### src/rtl/if_prefetch_queue_pkg.sv
// -----------------------------------------------------------------------------
// if_pkg: shared widths, constants and types for the instruction-fetch
// prefetch queue.
//   XLEN          - architectural address width (PC width)
//   ILEN          - instruction word width
//   INSTR_NOP     - canonical no-op encoding (addi x0, x0, 0)
//   fetch_entry_t - one buffered fetch result {pc, instr}
//   align_pc()    - clears the two low PC bits (word-aligned fetch)
// -----------------------------------------------------------------------------
package if_pkg;

    localparam int XLEN = 64;
    localparam int ILEN = 32;

    localparam logic [ILEN-1:0] INSTR_NOP = 32'h0000_0013;

    typedef struct packed {
        logic [XLEN-1:0] pc;
        logic [ILEN-1:0] instr;
    } fetch_entry_t;

    function automatic logic [XLEN-1:0] align_pc(input logic [XLEN-1:0] pc);
        return pc & {{(XLEN-2){1'b1}}, 2'b00};
    endfunction

endpackage

### src/rtl/if_prefetch_queue_if.sv
// -----------------------------------------------------------------------------
// if_prefetch_queue_if: bundle of every non-clock/reset signal of the fetch
// front end.
//   redirect_valid/redirect_pc        - EX-stage taken branch / jump
//   imem_req_valid/ready/addr         - in-order fetch request channel
//   imem_resp_valid/data              - in-order response, no backpressure
//   out_valid/ready/pc/instr          - head of the buffered fetch stream
// Modports:
//   master - the fetch unit (drives requests and the output stream)
//   slave  - the surroundings (memory, hazard unit, EX redirect)
// -----------------------------------------------------------------------------
interface if_prefetch_queue_if;
    import if_pkg::*;

    logic            redirect_valid;
    logic [XLEN-1:0] redirect_pc;

    logic            imem_req_valid;
    logic            imem_req_ready;
    logic [XLEN-1:0] imem_req_addr;

    logic            imem_resp_valid;
    logic [ILEN-1:0] imem_resp_data;

    logic            out_valid;
    logic            out_ready;
    logic [XLEN-1:0] out_pc;
    logic [ILEN-1:0] out_instr;

    modport master (
        input  redirect_valid, redirect_pc,
        input  imem_req_ready, imem_resp_valid, imem_resp_data,
        input  out_ready,
        output imem_req_valid, imem_req_addr,
        output out_valid, out_pc, out_instr
    );

    modport slave (
        output redirect_valid, redirect_pc,
        output imem_req_ready, imem_resp_valid, imem_resp_data,
        output out_ready,
        input  imem_req_valid, imem_req_addr,
        input  out_valid, out_pc, out_instr
    );

endinterface

### src/rtl/if_prefetch_queue_sync_fifo.sv
// -----------------------------------------------------------------------------
// sync_fifo: single-clock first-word-fall-through FIFO.
//   clk, rst - clock, synchronous active-high reset (empties the FIFO)
//   push/din - write din at the tail
//   pop      - drop the head (ignored while empty)
//   clear    - empty the FIFO this cycle; wins over push and pop
//   dout     - current head (stale contents while empty)
//   full, empty, count - occupancy
// Push and pop in the same cycle both take effect, also when full: the freed
// head slot is the one being written, and the head is read before the edge.
// -----------------------------------------------------------------------------
module sync_fifo #(
    parameter  int WIDTH = 8,
    parameter  int DEPTH = 4,
    localparam int AW    = (DEPTH > 1) ? $clog2(DEPTH) : 1,
    localparam int CW    = $clog2(DEPTH + 1)
) (
    input  logic             clk,
    input  logic             rst,
    input  logic             push,
    input  logic             pop,
    input  logic             clear,
    input  logic [WIDTH-1:0] din,
    output logic [WIDTH-1:0] dout,
    output logic             full,
    output logic             empty,
    output logic [CW-1:0]    count
);

    logic [WIDTH-1:0] mem_q [DEPTH];
    logic [AW-1:0]    wr_ptr_q, wr_ptr_d;
    logic [AW-1:0]    rd_ptr_q, rd_ptr_d;
    logic [CW-1:0]    count_q, count_d;
    logic             do_push;
    logic             do_pop;

    // Explicit wrap so non-power-of-two depths also work.
    function automatic logic [AW-1:0] ptr_inc(input logic [AW-1:0] p);
        return (32'(p) == DEPTH - 1) ? '0 : p + AW'(1);
    endfunction

    assign empty   = (count_q == '0);
    assign full    = (count_q == CW'(DEPTH));
    assign count   = count_q;
    assign dout    = mem_q[rd_ptr_q];
    assign do_push = push & ~clear;
    assign do_pop  = pop & ~empty & ~clear;

    always_comb begin
        wr_ptr_d = wr_ptr_q;
        rd_ptr_d = rd_ptr_q;
        count_d  = count_q;
        if (clear) begin
            wr_ptr_d = '0;
            rd_ptr_d = '0;
            count_d  = '0;
        end else begin
            if (do_push) wr_ptr_d = ptr_inc(wr_ptr_q);
            if (do_pop)  rd_ptr_d = ptr_inc(rd_ptr_q);
            count_d = count_q + CW'(do_push) - CW'(do_pop);
        end
    end

    always_ff @(posedge clk) begin
        if (rst) begin
            wr_ptr_q <= '0;
            rd_ptr_q <= '0;
            count_q  <= '0;
        end else begin
            wr_ptr_q <= wr_ptr_d;
            rd_ptr_q <= rd_ptr_d;
            count_q  <= count_d;
        end
    end

    // Storage carries no reset; only the pointers define what is valid.
    always_ff @(posedge clk) begin
        if (do_push) mem_q[wr_ptr_q] <= din;
    end

    a_no_overflow: assert property (@(posedge clk) disable iff (rst)
        !(do_push && full && !do_pop));

endmodule

### src/rtl/if_prefetch_queue.sv
// -----------------------------------------------------------------------------
// if_prefetch_queue: instruction-fetch front end.
// Owns the PC, issues in-order word fetches to a variable-latency instruction
// memory and buffers the returned {pc, instr} pairs for the IF/ID register.
//   clk, rst      - clock, synchronous active-high reset
//   bus (master)  - redirect, imem request/response and output stream
// Parameters: RESET_PC (first fetch address), DEPTH (buffer entries),
// MAX_OUTSTANDING (requests awaiting a response, kept + dropped).
//
// Credit scheme: a request is only issued when the buffer has a slot for its
// response (count + live < DEPTH), so responses never need backpressure.
// A redirect turns every pending response into a "discard" credit; since the
// memory answers in order, the next `discard` responses are the stale ones.
// Issued PCs travel through a small tag queue and are re-joined with their
// instruction word when the response arrives.
// -----------------------------------------------------------------------------
module if_prefetch_queue
    import if_pkg::*;
#(
    parameter logic [XLEN-1:0] RESET_PC        = '0,
    parameter int              DEPTH           = 4,
    parameter int              MAX_OUTSTANDING = 4
) (
    input  logic                clk,
    input  logic                rst,
    if_prefetch_queue_if.master bus
);

    localparam int OW = $clog2(MAX_OUTSTANDING + 1);
    localparam int FW = $clog2(DEPTH + 1);

    logic [XLEN-1:0] pc_q, pc_d;
    logic [OW-1:0]   live_q, live_d;
    logic [OW-1:0]   discard_q, discard_d;

    logic            credit_ok;
    logic            req_fire;
    logic            resp_keep;
    logic            out_pop;

    logic [XLEN-1:0] tag_head;
    logic            tag_full, tag_empty;
    logic [OW-1:0]   tag_count;

    fetch_entry_t    fifo_din, fifo_head;
    logic            fifo_full, fifo_empty;
    logic [FW-1:0]   fifo_count;

    // ------------------------------------------------------------------
    // Request / response handshakes (combinational outputs)
    // ------------------------------------------------------------------
    assign credit_ok = (32'(fifo_count) + 32'(live_q) < DEPTH) &&
                       (32'(live_q) + 32'(discard_q) < MAX_OUTSTANDING);

    assign bus.imem_req_valid = ~rst & ~bus.redirect_valid & credit_ok;
    assign bus.imem_req_addr  = pc_q;
    assign req_fire           = bus.imem_req_valid & bus.imem_req_ready;

    // Stale responses are drained first, so a response is kept only once
    // every discard credit has been used up.
    assign resp_keep = bus.imem_resp_valid & (discard_q == '0);

    assign bus.out_valid = ~fifo_empty & ~bus.redirect_valid;
    assign out_pop       = bus.out_valid & bus.out_ready;
    assign bus.out_pc    = fifo_empty ? '0 : fifo_head.pc;
    assign bus.out_instr = fifo_empty ? '0 : fifo_head.instr;

    assign fifo_din = {tag_head, bus.imem_resp_data};

    // ------------------------------------------------------------------
    // PC and credit counters
    // ------------------------------------------------------------------
    always_comb begin
        pc_d      = pc_q;
        live_d    = live_q;
        discard_d = discard_q;
        if (bus.redirect_valid) begin
            // Everything still in flight becomes stale; a response arriving
            // this very cycle has already consumed its credit.
            pc_d      = align_pc(bus.redirect_pc);
            discard_d = discard_q + live_q - OW'(bus.imem_resp_valid);
            live_d    = '0;
        end else begin
            if (req_fire) pc_d = pc_q + XLEN'(4);
            live_d    = live_q + OW'(req_fire) - OW'(resp_keep);
            discard_d = discard_q - OW'(bus.imem_resp_valid & ~resp_keep);
        end
    end

    always_ff @(posedge clk) begin
        if (rst) begin
            pc_q      <= RESET_PC;
            live_q    <= '0;
            discard_q <= '0;
        end else begin
            pc_q      <= pc_d;
            live_q    <= live_d;
            discard_q <= discard_d;
        end
    end

    // ------------------------------------------------------------------
    // PC tag queue: one entry per outstanding request (kept or stale).
    // Never cleared by redirect, stale tags drain with their responses.
    // ------------------------------------------------------------------
    sync_fifo #(
        .WIDTH (XLEN),
        .DEPTH (MAX_OUTSTANDING)
    ) u_tag_q (
        .clk   (clk),
        .rst   (rst),
        .push  (req_fire),
        .pop   (bus.imem_resp_valid),
        .clear (1'b0),
        .din   (pc_q),
        .dout  (tag_head),
        .full  (tag_full),
        .empty (tag_empty),
        .count (tag_count)
    );

    // ------------------------------------------------------------------
    // Instruction buffer
    // ------------------------------------------------------------------
    sync_fifo #(
        .WIDTH ($bits(fetch_entry_t)),
        .DEPTH (DEPTH)
    ) u_instr_q (
        .clk   (clk),
        .rst   (rst),
        .push  (resp_keep & ~bus.redirect_valid),
        .pop   (out_pop),
        .clear (bus.redirect_valid),
        .din   (fifo_din),
        .dout  (fifo_head),
        .full  (fifo_full),
        .empty (fifo_empty),
        .count (fifo_count)
    );

    // ------------------------------------------------------------------
    // Invariants
    // ------------------------------------------------------------------
    a_outstanding_bound: assert property (@(posedge clk) disable iff (rst)
        32'(live_q) + 32'(discard_q) <= MAX_OUTSTANDING);
    a_count_bound: assert property (@(posedge clk) disable iff (rst)
        32'(fifo_count) <= DEPTH);
    a_tags_match_credits: assert property (@(posedge clk) disable iff (rst)
        32'(tag_count) == 32'(live_q) + 32'(discard_q));
    a_no_spurious_resp: assert property (@(posedge clk) disable iff (rst)
        bus.imem_resp_valid |-> !tag_empty);
    a_tag_space: assert property (@(posedge clk) disable iff (rst)
        req_fire |-> !tag_full);
    a_buffer_space: assert property (@(posedge clk) disable iff (rst)
        (resp_keep && !bus.redirect_valid && !out_pop) |-> !fifo_full);

endmodule

### src/flat_wrapper.sv
// flat-port wrapper written by rule: the top's interface ports become plain ports
module if_prefetch_queue_flat import if_pkg::*;
#(
    parameter logic [XLEN-1:0] RESET_PC        = '0,
    parameter int              DEPTH           = 4,
    parameter int              MAX_OUTSTANDING = 4
)
  (clk, rst, bus_redirect_valid, bus_redirect_pc, bus_imem_req_ready, bus_imem_resp_valid, bus_imem_resp_data, bus_out_ready, bus_imem_req_valid, bus_imem_req_addr, bus_out_valid, bus_out_pc, bus_out_instr);
  if_prefetch_queue_if bus_i ();
  input  logic clk;
  input  logic rst;
  input wire logic [$bits(bus_i.redirect_valid)-1:0] bus_redirect_valid;
  input wire logic [$bits(bus_i.redirect_pc)-1:0] bus_redirect_pc;
  input wire logic [$bits(bus_i.imem_req_ready)-1:0] bus_imem_req_ready;
  input wire logic [$bits(bus_i.imem_resp_valid)-1:0] bus_imem_resp_valid;
  input wire logic [$bits(bus_i.imem_resp_data)-1:0] bus_imem_resp_data;
  input wire logic [$bits(bus_i.out_ready)-1:0] bus_out_ready;
  output wire logic [$bits(bus_i.imem_req_valid)-1:0] bus_imem_req_valid;
  output wire logic [$bits(bus_i.imem_req_addr)-1:0] bus_imem_req_addr;
  output wire logic [$bits(bus_i.out_valid)-1:0] bus_out_valid;
  output wire logic [$bits(bus_i.out_pc)-1:0] bus_out_pc;
  output wire logic [$bits(bus_i.out_instr)-1:0] bus_out_instr;
  assign bus_i.redirect_valid = bus_redirect_valid;
  assign bus_i.redirect_pc = bus_redirect_pc;
  assign bus_i.imem_req_ready = bus_imem_req_ready;
  assign bus_i.imem_resp_valid = bus_imem_resp_valid;
  assign bus_i.imem_resp_data = bus_imem_resp_data;
  assign bus_i.out_ready = bus_out_ready;
  assign bus_imem_req_valid = bus_i.imem_req_valid;
  assign bus_imem_req_addr = bus_i.imem_req_addr;
  assign bus_out_valid = bus_i.out_valid;
  assign bus_out_pc = bus_i.out_pc;
  assign bus_out_instr = bus_i.out_instr;
  if_prefetch_queue #(.RESET_PC(RESET_PC), .DEPTH(DEPTH), .MAX_OUTSTANDING(MAX_OUTSTANDING)) u_core (.clk(clk), .rst(rst), .bus(bus_i));
endmodule
### config.mk
export PLATFORM = asap7
export DESIGN_NAME = if_prefetch_queue_flat
export DESIGN_NICKNAME = d
export VERILOG_FILES = /design/src/rtl/if_prefetch_queue_pkg.sv /design/src/rtl/if_prefetch_queue_if.sv /design/src/rtl/if_prefetch_queue_sync_fifo.sv /design/src/rtl/if_prefetch_queue.sv /design/src/flat_wrapper.sv
export SDC_FILE = /design/constraint.sdc
export NUM_CORES = 1
export LEC_CHECK = 0
export BUFFER_PORTS_ARGS = -buffer_cell BUFx2_ASAP7_75t_R
export CORE_ASPECT_RATIO = 0.8
export CORE_MARGIN = 1
export CORE_UTILIZATION = 33
export CORNER = BC
export CTS_CLUSTER_SIZE = 25
export DETAILED_ROUTE_END_ITERATION = 16
export GPL_TIMING_DRIVEN = 0
export SYNTH_ARGS = -nofsm -noshare
export SYNTH_HDL_FRONTEND = slang
export SYNTH_SLANG_ARGS = --single-unit
### constraint.sdc
# times in ps, capacitances in fF
create_clock -name clk -period 365 [get_ports clk]
set_input_delay 18.25 -clock clk [delete_from_list [all_inputs] [get_ports clk]]
set_output_delay 18.25 -clock clk [all_outputs]
set_load 1 [all_outputs]
==> flow_summary.toml, run 1 <==
[floorplan]
start_util = 0.3330
rows = 127
die_area_um2 = 1655
die_x_um = 45.23
dieHeight_um = 36.58
pin_count = 264
core_area_um2 = 1481

[sta]
clock.fmax_mhz = 3095
finalSetupViolations = 0
grt_setup_unrepaired = "no"
drv_slew = 0
min_period_ps = 323.1
holdWs_ps = 9.270
setup_ws_ps = 41.93
setup_tns_ps = 0
slew_headroom = 0.7558
min_period_over_period = 0.8851
finalClockSkew_ps = 9.754
finalHoldViolations = 0
worstMarginPinSlew_ps = 78.14

[placed_design]
dpl_cell_area_um2 = 521.3
io_buffers = 255
gp_congestion = 0.5817
dp_worst_setup_slack_ps = 44.05
dp.cells = 4501
dp_hpwl_um = 9738

[status]
status = "finished clean"

[synth]
yosys.area.top_type = "DFFHQNx1"
yosysSeqAreaShare = 0.4197
yosys_warnings = 1
synth_cell_types = 40
synth_cells = 3925
netlist_top_cells_area = "DFFHQNx1 42%, OA21x2 14%, NAND2x1 12%"
synth_top_area_share = 0.4197
syn_avg_cell_area_um2 = 0.1257
syn_area_um2 = 493.3
synth-seq-cells = 710

[min_path]
hold_start = "bus_redirect_pc[6]"
hold_class = "in -> reg"

[cts]
clkSinkCount = 710
cts_inserted_buffers = 37
cts_max_path_buffers = 3
cts-htree-levels = 2
cts_tree = "done"
clk_latency_ps = 71
cts-root-buf = "BUFx16f"
ctsResizeCount = 0
clk_pin_slew_ps = 17

[setup_path]
arrival_ps = 382
setup.worst_path.class = "reg -> reg"
cp_max_fo = 10
worst_setup_path_end_kind = "register"
rr_startpoint = "u_core.live_q[1]$_SDFF_PP0_"
startpoint = "u_core.live_q[1]$_SDFF_PP0_"
required_ps = 424
startpoint_type = "register"

[detailed_routing]
drt_first_pass_iters = 4
drtAntennaViolNets = 0
vias_per_cell = 7.617
drt_iter0_markers = 676
wl_um = 13560
drc = 0
wl_m4_um = 1390
dr_wl_m3_um = 6016
wl_m2_um = 5960
wl_per_cell_um = 2.739
via_count = 37698

[finish]
area_delta_synth_final_pct = 15.32
drive_above_1_share = 0.4714
final_common_cell = "BUFx2"
finalInstanceArea_um2 = 568.9
final_cell_mix = "919 x BUFx2, 710 x DFFHQNx1, 692 x OA21x2"
fin_cells = 4949
antenna_cells = 0
fin_nets = 4710

[global_route]
grt_max_degree = 26
globalRouteTotalUtil = 0.09467
gr-total-overflow = 0
grt_pass1_wl_um = 19640
grt_pass1_vias = 32348

[power_and_ir_drop]
power_leakage_nw = 390.1
p_per_area_nw_per_um2 = 18960
vdd_drop_max_uv = 6709

[job]
drv_cap = 0
[final timing paths]
path / to / slack, ps / depth (start not counted)
min: u_core.bus.imem_req_addr[6]$_SDFFE_PP0P_ / 9 / 6
max: u_core.u_tag_q.count[2]$_SDFF_PP0_ / 42 / 12
max reg2reg: u_core.u_tag_q.count[2]$_SDFF_PP0_ / 42 / 12
min reg2reg: u_core.u_instr_q.mem_q[3][46]$_DFFE_PP_ / 45 / 2
[synth_stat cells, drive strengths merged]
| library cell | number |
|---|---|
| OA211 | 265 |
| OAI22 | 1 |
| AO221 | 9 |
| AO22 | 18 |
| OR4 | 39 |
| XNOR2 | 13 |
| AOI21 | 12 |
| XOR2 | 4 |
| OR3 | 42 |
| OA31 | 2 |
| INV | 411 |
| OR5 | 14 |
| OAI21 | 5 |
| AO32 | 28 |
| FA | 4 |
| NOR2 | 167 |
| AOI22 | 5 |
| TIELO | 1 |
| NOR3 | 12 |
| DFFHQN | 710 |
| AO31 | 4 |
| OA21 | 692 |
| AND3 | 45 |
| NAND2 | 677 |
| AND5 | 3 |
| AO211 | 1 |
| AND4 | 6 |
| AOI221 | 1 |
| AO222 | 2 |
| AO21 | 228 |
| OR2 | 128 |
| BUF | 311 |
| AND2 | 56 |
| AOI211 | 9 |
[flip-flops by register name, summed over array words and instances, names as in the netlist, 3 cells and up, named ones only]
register                  count
u_core.u_tag_q.mem_q        248
u_core.u_instr_q.count        3
u_core.u_tag_q.count          3
u_core.live_q                 3
u_core.u_instr_q.mem_q      376
u_core.discard_q              3
u_core.bus.imem_req_addr     62
[repair_timing]
action,in CTS,in global routing
setup buffers,0,0
hold buffers,382,0
hold endpoints to repair,199,0
[critical path, cell delays in order (launching register included)]
cell	delay, ps
DFFHQNx1	44
BUFx2	25
AOI21x1	8
OR5x1	33
AO31x2	27
INVx2	17
BUFx2	33
AOI21x1	18
OA21x2	22
FAx1	17
XNOR2x2	28
XNOR2x2	20
AND2x2	14
[cells by family after synthesis]
logic type | synth area share
fa+ha+maj | 0.001655
other cells | 0.00008866
flops | 0.4197
compound gates | 0.2737
buf+inv | 0.08414
simple gates | 0.2152
xor+xnor | 0.005526
[area by class of cell]
type                       instances  area, µm²
tap                              318      9.273
sequential                       710      207.0
multi-input combinational       2492      244.8
tie                                4     0.1750
inverter                         411      17.99
clock buffer                      61      19.14
clock inverter                     5     0.5978
fill                            7213      912.4
timing repair buffer             637      46.44
buffer                           311      23.52
[through the flow]
stage            util  total power [mW]
6_report       0.3841             10.79
5_1_grt        0.3841             11.07
4_1_cts        0.3841             10.79
3_5_place_dp   0.3519             8.112
3_3_place_gp   0.3519             8.103
2_1_floorplan       -             7.602
[routing by layer]
layer | up-vias | share of wire | track usage
M7 | - | 0 | 0
M6 | 0 | 0 | 0
M5 | 0 | 0.014 | 0.009433
M4 | 212 | 0.10 | 0.02372
M3 | 2196 | 0.44 | 0.1778
M2 | 20958 | 0.44 | 0.2514
M1 | 14332 | - | -
[power by group]
| part | internal (mW) | switching, mW | leakage [nW] | total [mW] |
|---|---|---|---|---|
| combinational | 1.94 | 1.47 | 266 | 3.41 |
| clock | 1.55 | 1.08 | 19.8 | 2.63 |
| sequential | 4.19 | 0.561 | 104 | 4.75 |
| total | 7.68 | 3.11 | 390 | 10.8 |
Note: power is estimated with default switching activity, not from simulation.
==> run 2, diff against run 1 <==
CELL_PAD_IN_SITES_DETAIL_PLACEMENT = 1   (was not set)
CELL_PAD_IN_SITES_GLOBAL_PLACEMENT = 2   (was not set)
PLACE_DENSITY_LB_ADDON = 0.1   (was not set)
RECOVER_POWER = 25   (was not set)
==> run 2 against run 1 <==
  * Clock power rose by 8.7%
  * First-iteration DRC count down 3.3%
  * Die area did not move
  * Wire length grew 12%
  * Critical endpoint unchanged
  * Largest power group unchanged
  * Total power grew 2.7%
  * Cell area grew 0.95%
  * Sequential cell count unchanged
==> flow_summary.toml, run 2 (synthesized netlist as in run 1, its figures left out) <==
[setup_path]
arrival_ps = 402
r2r-end = "u_core.u_tag_q.count[2]$_SDFF_PP0_"
cp_max_fo = 10
slowest_stage = "DFFHQNx1"
cp_num_buf_inv = 3
rrSetupSlack_ps = 25
worst_setup_path_end_kind = "register"
startpoint_type = "register"
max_stage_delay_ps = 45
rr_startpoint = "u_core.live_q[1]$_SDFF_PP0_"
required_ps = 427
reg2regPathDepth = 12
critPathTopFamily = "buffers and inverters"
crit_chain = "BUFx2, AOI21x1, OR5x1, AO31x2, INVx1, BUFx2, AOI21x1, OA21x2, FAx1, XNOR2x2, XNOR2x2, AND2x2"
setup.worst_path.class = "reg -> reg"

[floorplan]
dieHeight_um = 36.58
die_x_um = 45.23
core_area_um2 = 1481
rows = 127
die_area_um2 = 1655
start_util = 0.3330
pin_count = 264

[finish]
final_common_cell = "BUFx2"
regMostFlops = "u_core.u_instr_q.mem_q"
largest_reg_flops = 376
finalInstanceArea_um2 = 574.4
fillerInstances = 9134
antenna_cells = 0
final_cell_mix = "976 x BUFx2, 710 x DFFHQNx1, 692 x OA21x2"
drive_above_1_share = 0.4775
area_delta_synth_final_pct = 16.42
fin_nets = 4763

[cts]
clk_pin_slew_ps = 16
cts_setup_buffers = 0
clkSinkCount = 710
cts-htree-levels = 2
cts_tree = "done"
clk_latency_ps = 72
cts_inserted_buffers = 41
cts-root-buf = "BUFx16f"
cts_max_path_buffers = 3

[detailed_routing]
drt_iter0_markers = 654
wl_um = 15210
drc = 0
wl_per_cell_um = 3.040
vias_per_cell = 7.580
drt_first_pass_iters = 6
drtAntennaViolNets = 0
via_count = 37938

[sta]
finalSetupViolations = 0
min_period_ps = 339.9
drv_slew = 0
finalHoldViolations = 0
clock.fmax_mhz = 2942
slew_headroom = 0.7648
finalClockSkew_ps = 8.412
setup_tns_ps = 0
min_period_over_period = 0.9312
worstMarginPinSlew_ps = 75.25
grt_setup_unrepaired = "no"

[global_route]
grt_pass1_wl_um = 21570
grt_max_degree = 24
gr-total-overflow = 0
globalRouteTotalUtil = 0.1069
grt_pass1_vias = 33873

[job]
drv_cap = 0

[power_and_ir_drop]
power_leakage_nw = 393.6
p_total_mw = 11.08
vdd_drop_max_uv = 7787
p_per_area_nw_per_um2 = 19290

[placed_design]
dpl_cell_area_um2 = 521.3
dp_hpwl_um = 10980
gp_congestion = 0.5848
io_buffers = 255

[min_path]
hold_start = "bus_imem_req_ready"
hold_class = "in -> reg"
holdPathEnd = "u_core.bus.imem_req_addr[31]$_SDFFE_PP0P_"
hold_depth = 6

[status]
status = "finished clean"
run 2: cell types whose count changed in the layout (fill, tap and decap cells not counted), sizes merged:
| cell | change |
|---|---|
| INV | +5 |
| BUF | +51 |
run 2: worst max path at each step:
| stage | start | to | cells past startpoint |
|---|---|---|---|
| after floorplan | u_core.live_q[1]$_SDFF_PP0_ | u_core.u_tag_q.count[2]$_SDFF_PP0_ | 12 |
| after global placement | u_core.live_q[1]$_SDFF_PP0_ | u_core.u_tag_q.count[2]$_SDFF_PP0_ | 12 |
| after detailed placement | u_core.live_q[1]$_SDFF_PP0_ | u_core.u_tag_q.count[2]$_SDFF_PP0_ | 12 |
| after CTS | u_core.u_instr_q.count[0]$_SDFF_PP0_ | bus_out_pc[3] | 6 |
| after global routing | u_core.live_q[1]$_SDFF_PP0_ | u_core.u_tag_q.count[2]$_SDFF_PP0_ | 12 |
| final | u_core.live_q[1]$_SDFF_PP0_ | u_core.u_tag_q.count[2]$_SDFF_PP0_ | 12 |
run 2: cell type report:
type / count / area, µm² / area share
Multi-Input combinational cell: 2492 / 244.7 / 0.4260
Sequential cell: 710 / 207.0 / 0.3605
Timing Repair Buffer: 686 / 50.01 / 0.08707
Buffer: 311 / 23.12 / 0.04026
Clock buffer: 63 / 21.23 / 0.03696
Inverter: 411 / 17.98 / 0.03130
Tap cell: 318 / 9.273 / 0.01614
Clock inverter: 10 / 0.8311 / 0.001447
Tie cell: 4 / 0.1750 / 0.0003046
run 2: worst register-to-register path: stages, from the launching register on:
cell and delay [ps]:
DFFHQNx1 45, BUFx2 26, AOI21x1 9, OR5x1 33, AO31x2 26, INVx1 30, BUFx2 38, AOI21x1 21
OA21x2 23, FAx1 17, XNOR2x2 28, XNOR2x2 20, AND2x2 14
run 2: power breakdown:
group          switching, mW  total [mW]  leakage [nW]  internal (mW)
clock network           1.13        2.86          22.2           1.73
registers              0.559        4.75           104           4.19
logic                   1.51        3.47           267           1.95
total                   3.20        11.1           394           7.88
run 2: per-layer routing:
metal  track usage  routed length (µm)  part of all wire  vias up
M3          0.1962                6601              0.43     1447
M7               0                   0                 0        -
M6               0                   0                 0        0
M5         0.01442                 277             0.018        0
M1               -                   -                 -    14441
M4         0.01957                 896             0.059      228
M2          0.2930                7439              0.49    21822
run 2: timing repair:
| action | in CTS | in global routing |
|---|---|---|
| endpoints found under the setup margin | 0 | 0 |
| hold buffers | 431 | 0 |
| gates resized for setup | 0 | 0 |
| hold endpoints to repair | 201 | 0 |
run 2: per-stage QoR:
stage	util	worst slack (ps)	cells	hold slack (ps)
after floorplan	-	67.53	3928	20.59
after global placement	0.3519	34.94	4501	33.73
after detailed placement	0.3519	33.41	4501	34.42
after CTS	0.3880	22.62	5005	0.08171
after global routing	0.3877	11.94	5005	5.176
final	0.3877	25.12	5005	11.28
==> run 3, diff against run 2 <==
CAP_MARGIN = 20   (was not set)
CELL_PAD_IN_SITES_DETAIL_PLACEMENT = 0   (was 1)
CELL_PAD_IN_SITES_GLOBAL_PLACEMENT = 1   (was 2)
==> run 3 against run 2 <==
  * Clock power is 7% higher
  * Clock skew is 0.93 ps higher
  * Wire length shrank 3.2%
  * Final cell count down 0.18%
  * Core utilization rose by 0.093 points
==> flow_summary.toml, run 3 (synthesized netlist as in run 1, its figures left out) <==
[detailed_routing]
dr_wl_m3_um = 6441
drt_first_pass_iters = 4
wl_m4_um = 856
vias_per_cell = 7.517
wl_um = 14720
drt_iter0_markers = 654
via_count = 37554
wl_m2_um = 7181
drc = 0
wl_per_cell_um = 2.947
drtAntennaViolNets = 0

[min_path]
holdPathEnd = "u_core.bus.imem_req_addr[18]$_SDFFE_PP0P_"
hold_start = "bus_redirect_pc[18]"
hold_class = "in -> reg"
hold_depth = 6

[finish]
utilization = 0.3887
antenna_cells = 0
fin_cells = 4996
final_cell_mix = "964 x BUFx2, 710 x DFFHQNx1, 692 x OA21x2"
drive_above_1_share = 0.4765
area_delta_synth_final_pct = 16.70
fillerInstances = 7726
fin_nets = 4751
final_common_cell = "BUFx2"
largest_reg_flops = 376
regMostFlops = "u_core.u_instr_q.mem_q"

[setup_path]
max_stage_delay_ps = 44
startpoint_type = "register"
cp_num_buf_inv = 3
reg2regPathDepth = 12
slowest_stage = "DFFHQNx1"
arrival_ps = 403
worst_setup_path_end_kind = "register"
setup.worst_path.class = "reg -> reg"
crit_chain = "BUFx2, AOI21x1, OR5x1, AO31x2, INVx1, BUFx2, AOI21x1, OA21x2, FAx1, XNOR2x2, XNOR2x2, AND2x2"
cp_max_fo = 10
rrSetupSlack_ps = 24
required_ps = 427
critPathTopFamily = "buffers and inverters"
rr_startpoint = "u_core.live_q[1]$_SDFF_PP0_"
r2r-end = "u_core.u_tag_q.count[2]$_SDFF_PP0_"

[power_and_ir_drop]
power_leakage_nw = 395.4
p_per_area_nw_per_um2 = 19530
vdd_drop_max_uv = 7242

[sta]
holdWs_ps = 9.185
slew_headroom = 0.7816
worstMarginPinSlew_ps = 69.89
min_period_over_period = 0.9347
setup_tns_ps = 0
finalClockSkew_ps = 9.344
grt_setup_unrepaired = "no"
min_period_ps = 341.2
finalSetupViolations = 0
finalHoldViolations = 0
drv_slew = 0
clock.fmax_mhz = 2931

[cts]
cts-root-buf = "BUFx16f"
cts-htree-levels = 2
ctsResizeCount = 0
cts_max_path_buffers = 3
clk_latency_ps = 74
cts_tree = "done"
clk_pin_slew_ps = 14
cts_inserted_buffers = 41
clkSinkCount = 710

[placed_design]
dp.cells = 4501
gp_congestion = 0.5823
dp_hpwl_um = 10650
io_buffers = 255

[status]
status = "finished clean"

[floorplan]
pin_count = 264
die_area_um2 = 1655
dieHeight_um = 36.58
rows = 127
start_util = 0.3330
die_x_um = 45.23
core_area_um2 = 1481

[global_route]
grt_max_degree = 26
globalRouteTotalUtil = 0.1031
grt_pass1_wl_um = 20830
gr-total-overflow = 0
grt_pass1_vias = 32486

[job]
drv_cap = 0
-- run 3: changes by cell type in the layout (fill, tap and decap cells not counted) --
| cell | change |
|---|---|
| BUFx12 | -1 |
| BUFx4f | -1 |
| BUFx3 | -2 |
| INVx6 | +2 |
| BUFx2 | -12 |
| INVx3 | -3 |
| CKINVDCx12 | +1 |
| INVx5 | +2 |
| BUFx24 | +5 |
-- run 3: cell type report --
type	count	area [µm²]	area share
multi-input cells	2492	244.7	0.4250
flip-flops and latches	710	207.0	0.3596
repair buffers	674	49.13	0.08534
plain buffers	311	23.09	0.04011
clock buffers	64	22.92	0.03981
inverters	411	17.98	0.03122
well taps	318	9.273	0.01611
clock inverters	12	1.429	0.002482
tie cells	4	0.1750	0.0003039
-- run 3: per-stage QoR --
stage	instance area, µm²	power, mW	setup WS, ps
after detailed placement	521.3	8.154	35.43
after global routing	575.7	11.58	14.16
after global placement	521.3	8.151	36.24
final	575.7	11.24	23.84
after floorplan	493.5	7.602	67.53
after CTS	576.2	11.30	26.30
-- run 3: tightest hold or removal path, cell delays in order --
cell and delay [ps]:
BUFx2 10, BUFx2 12, BUFx2 12, AO22x1 14, BUFx2 12, OA21x2 15
-- run 3: repair_timing --
item	4_1_cts	5_1_grt
hold buffers	419	0
setup endpoints to repair	0	0
setup buffers	0	0
endpoints found under the hold margin	201	0
-- run 3: where the power goes --
group	internal [mW]	switching, mW
registers	4.19	0.557
logic	1.95	1.49
clock network	1.89	1.16
-- run 3: per-layer routing --
metal	up-vias	global-route usage	part of all wire
M2	21309	0.2846	0.49
M7	-	0	0
M1	14420	-	-
M4	245	0.01616	0.058
M5	0	0.01276	0.017
M3	1580	0.1904	0.44
M6	0	0	0
-- run 3: worst max-delay path by stage --
stage                                    startpoint                            endpoint  slack [ps]  cells past startpoint
2_1_floorplan           u_core.live_q[1]$_SDFF_PP0_  u_core.u_tag_q.count[2]$_SDFF_PP0_          68                     12
3_3_place_gp            u_core.live_q[1]$_SDFF_PP0_  u_core.u_tag_q.count[2]$_SDFF_PP0_          36                     12
3_5_place_dp            u_core.live_q[1]$_SDFF_PP0_  u_core.u_tag_q.count[2]$_SDFF_PP0_          35                     12
4_1_cts        u_core.u_instr_q.count[0]$_SDFF_PP0_                       bus_out_pc[3]          26                      6
5_1_grt                 u_core.live_q[1]$_SDFF_PP0_  u_core.u_tag_q.count[2]$_SDFF_PP0_          14                     12
6_report                u_core.live_q[1]$_SDFF_PP0_  u_core.u_tag_q.count[2]$_SDFF_PP0_          24                     12
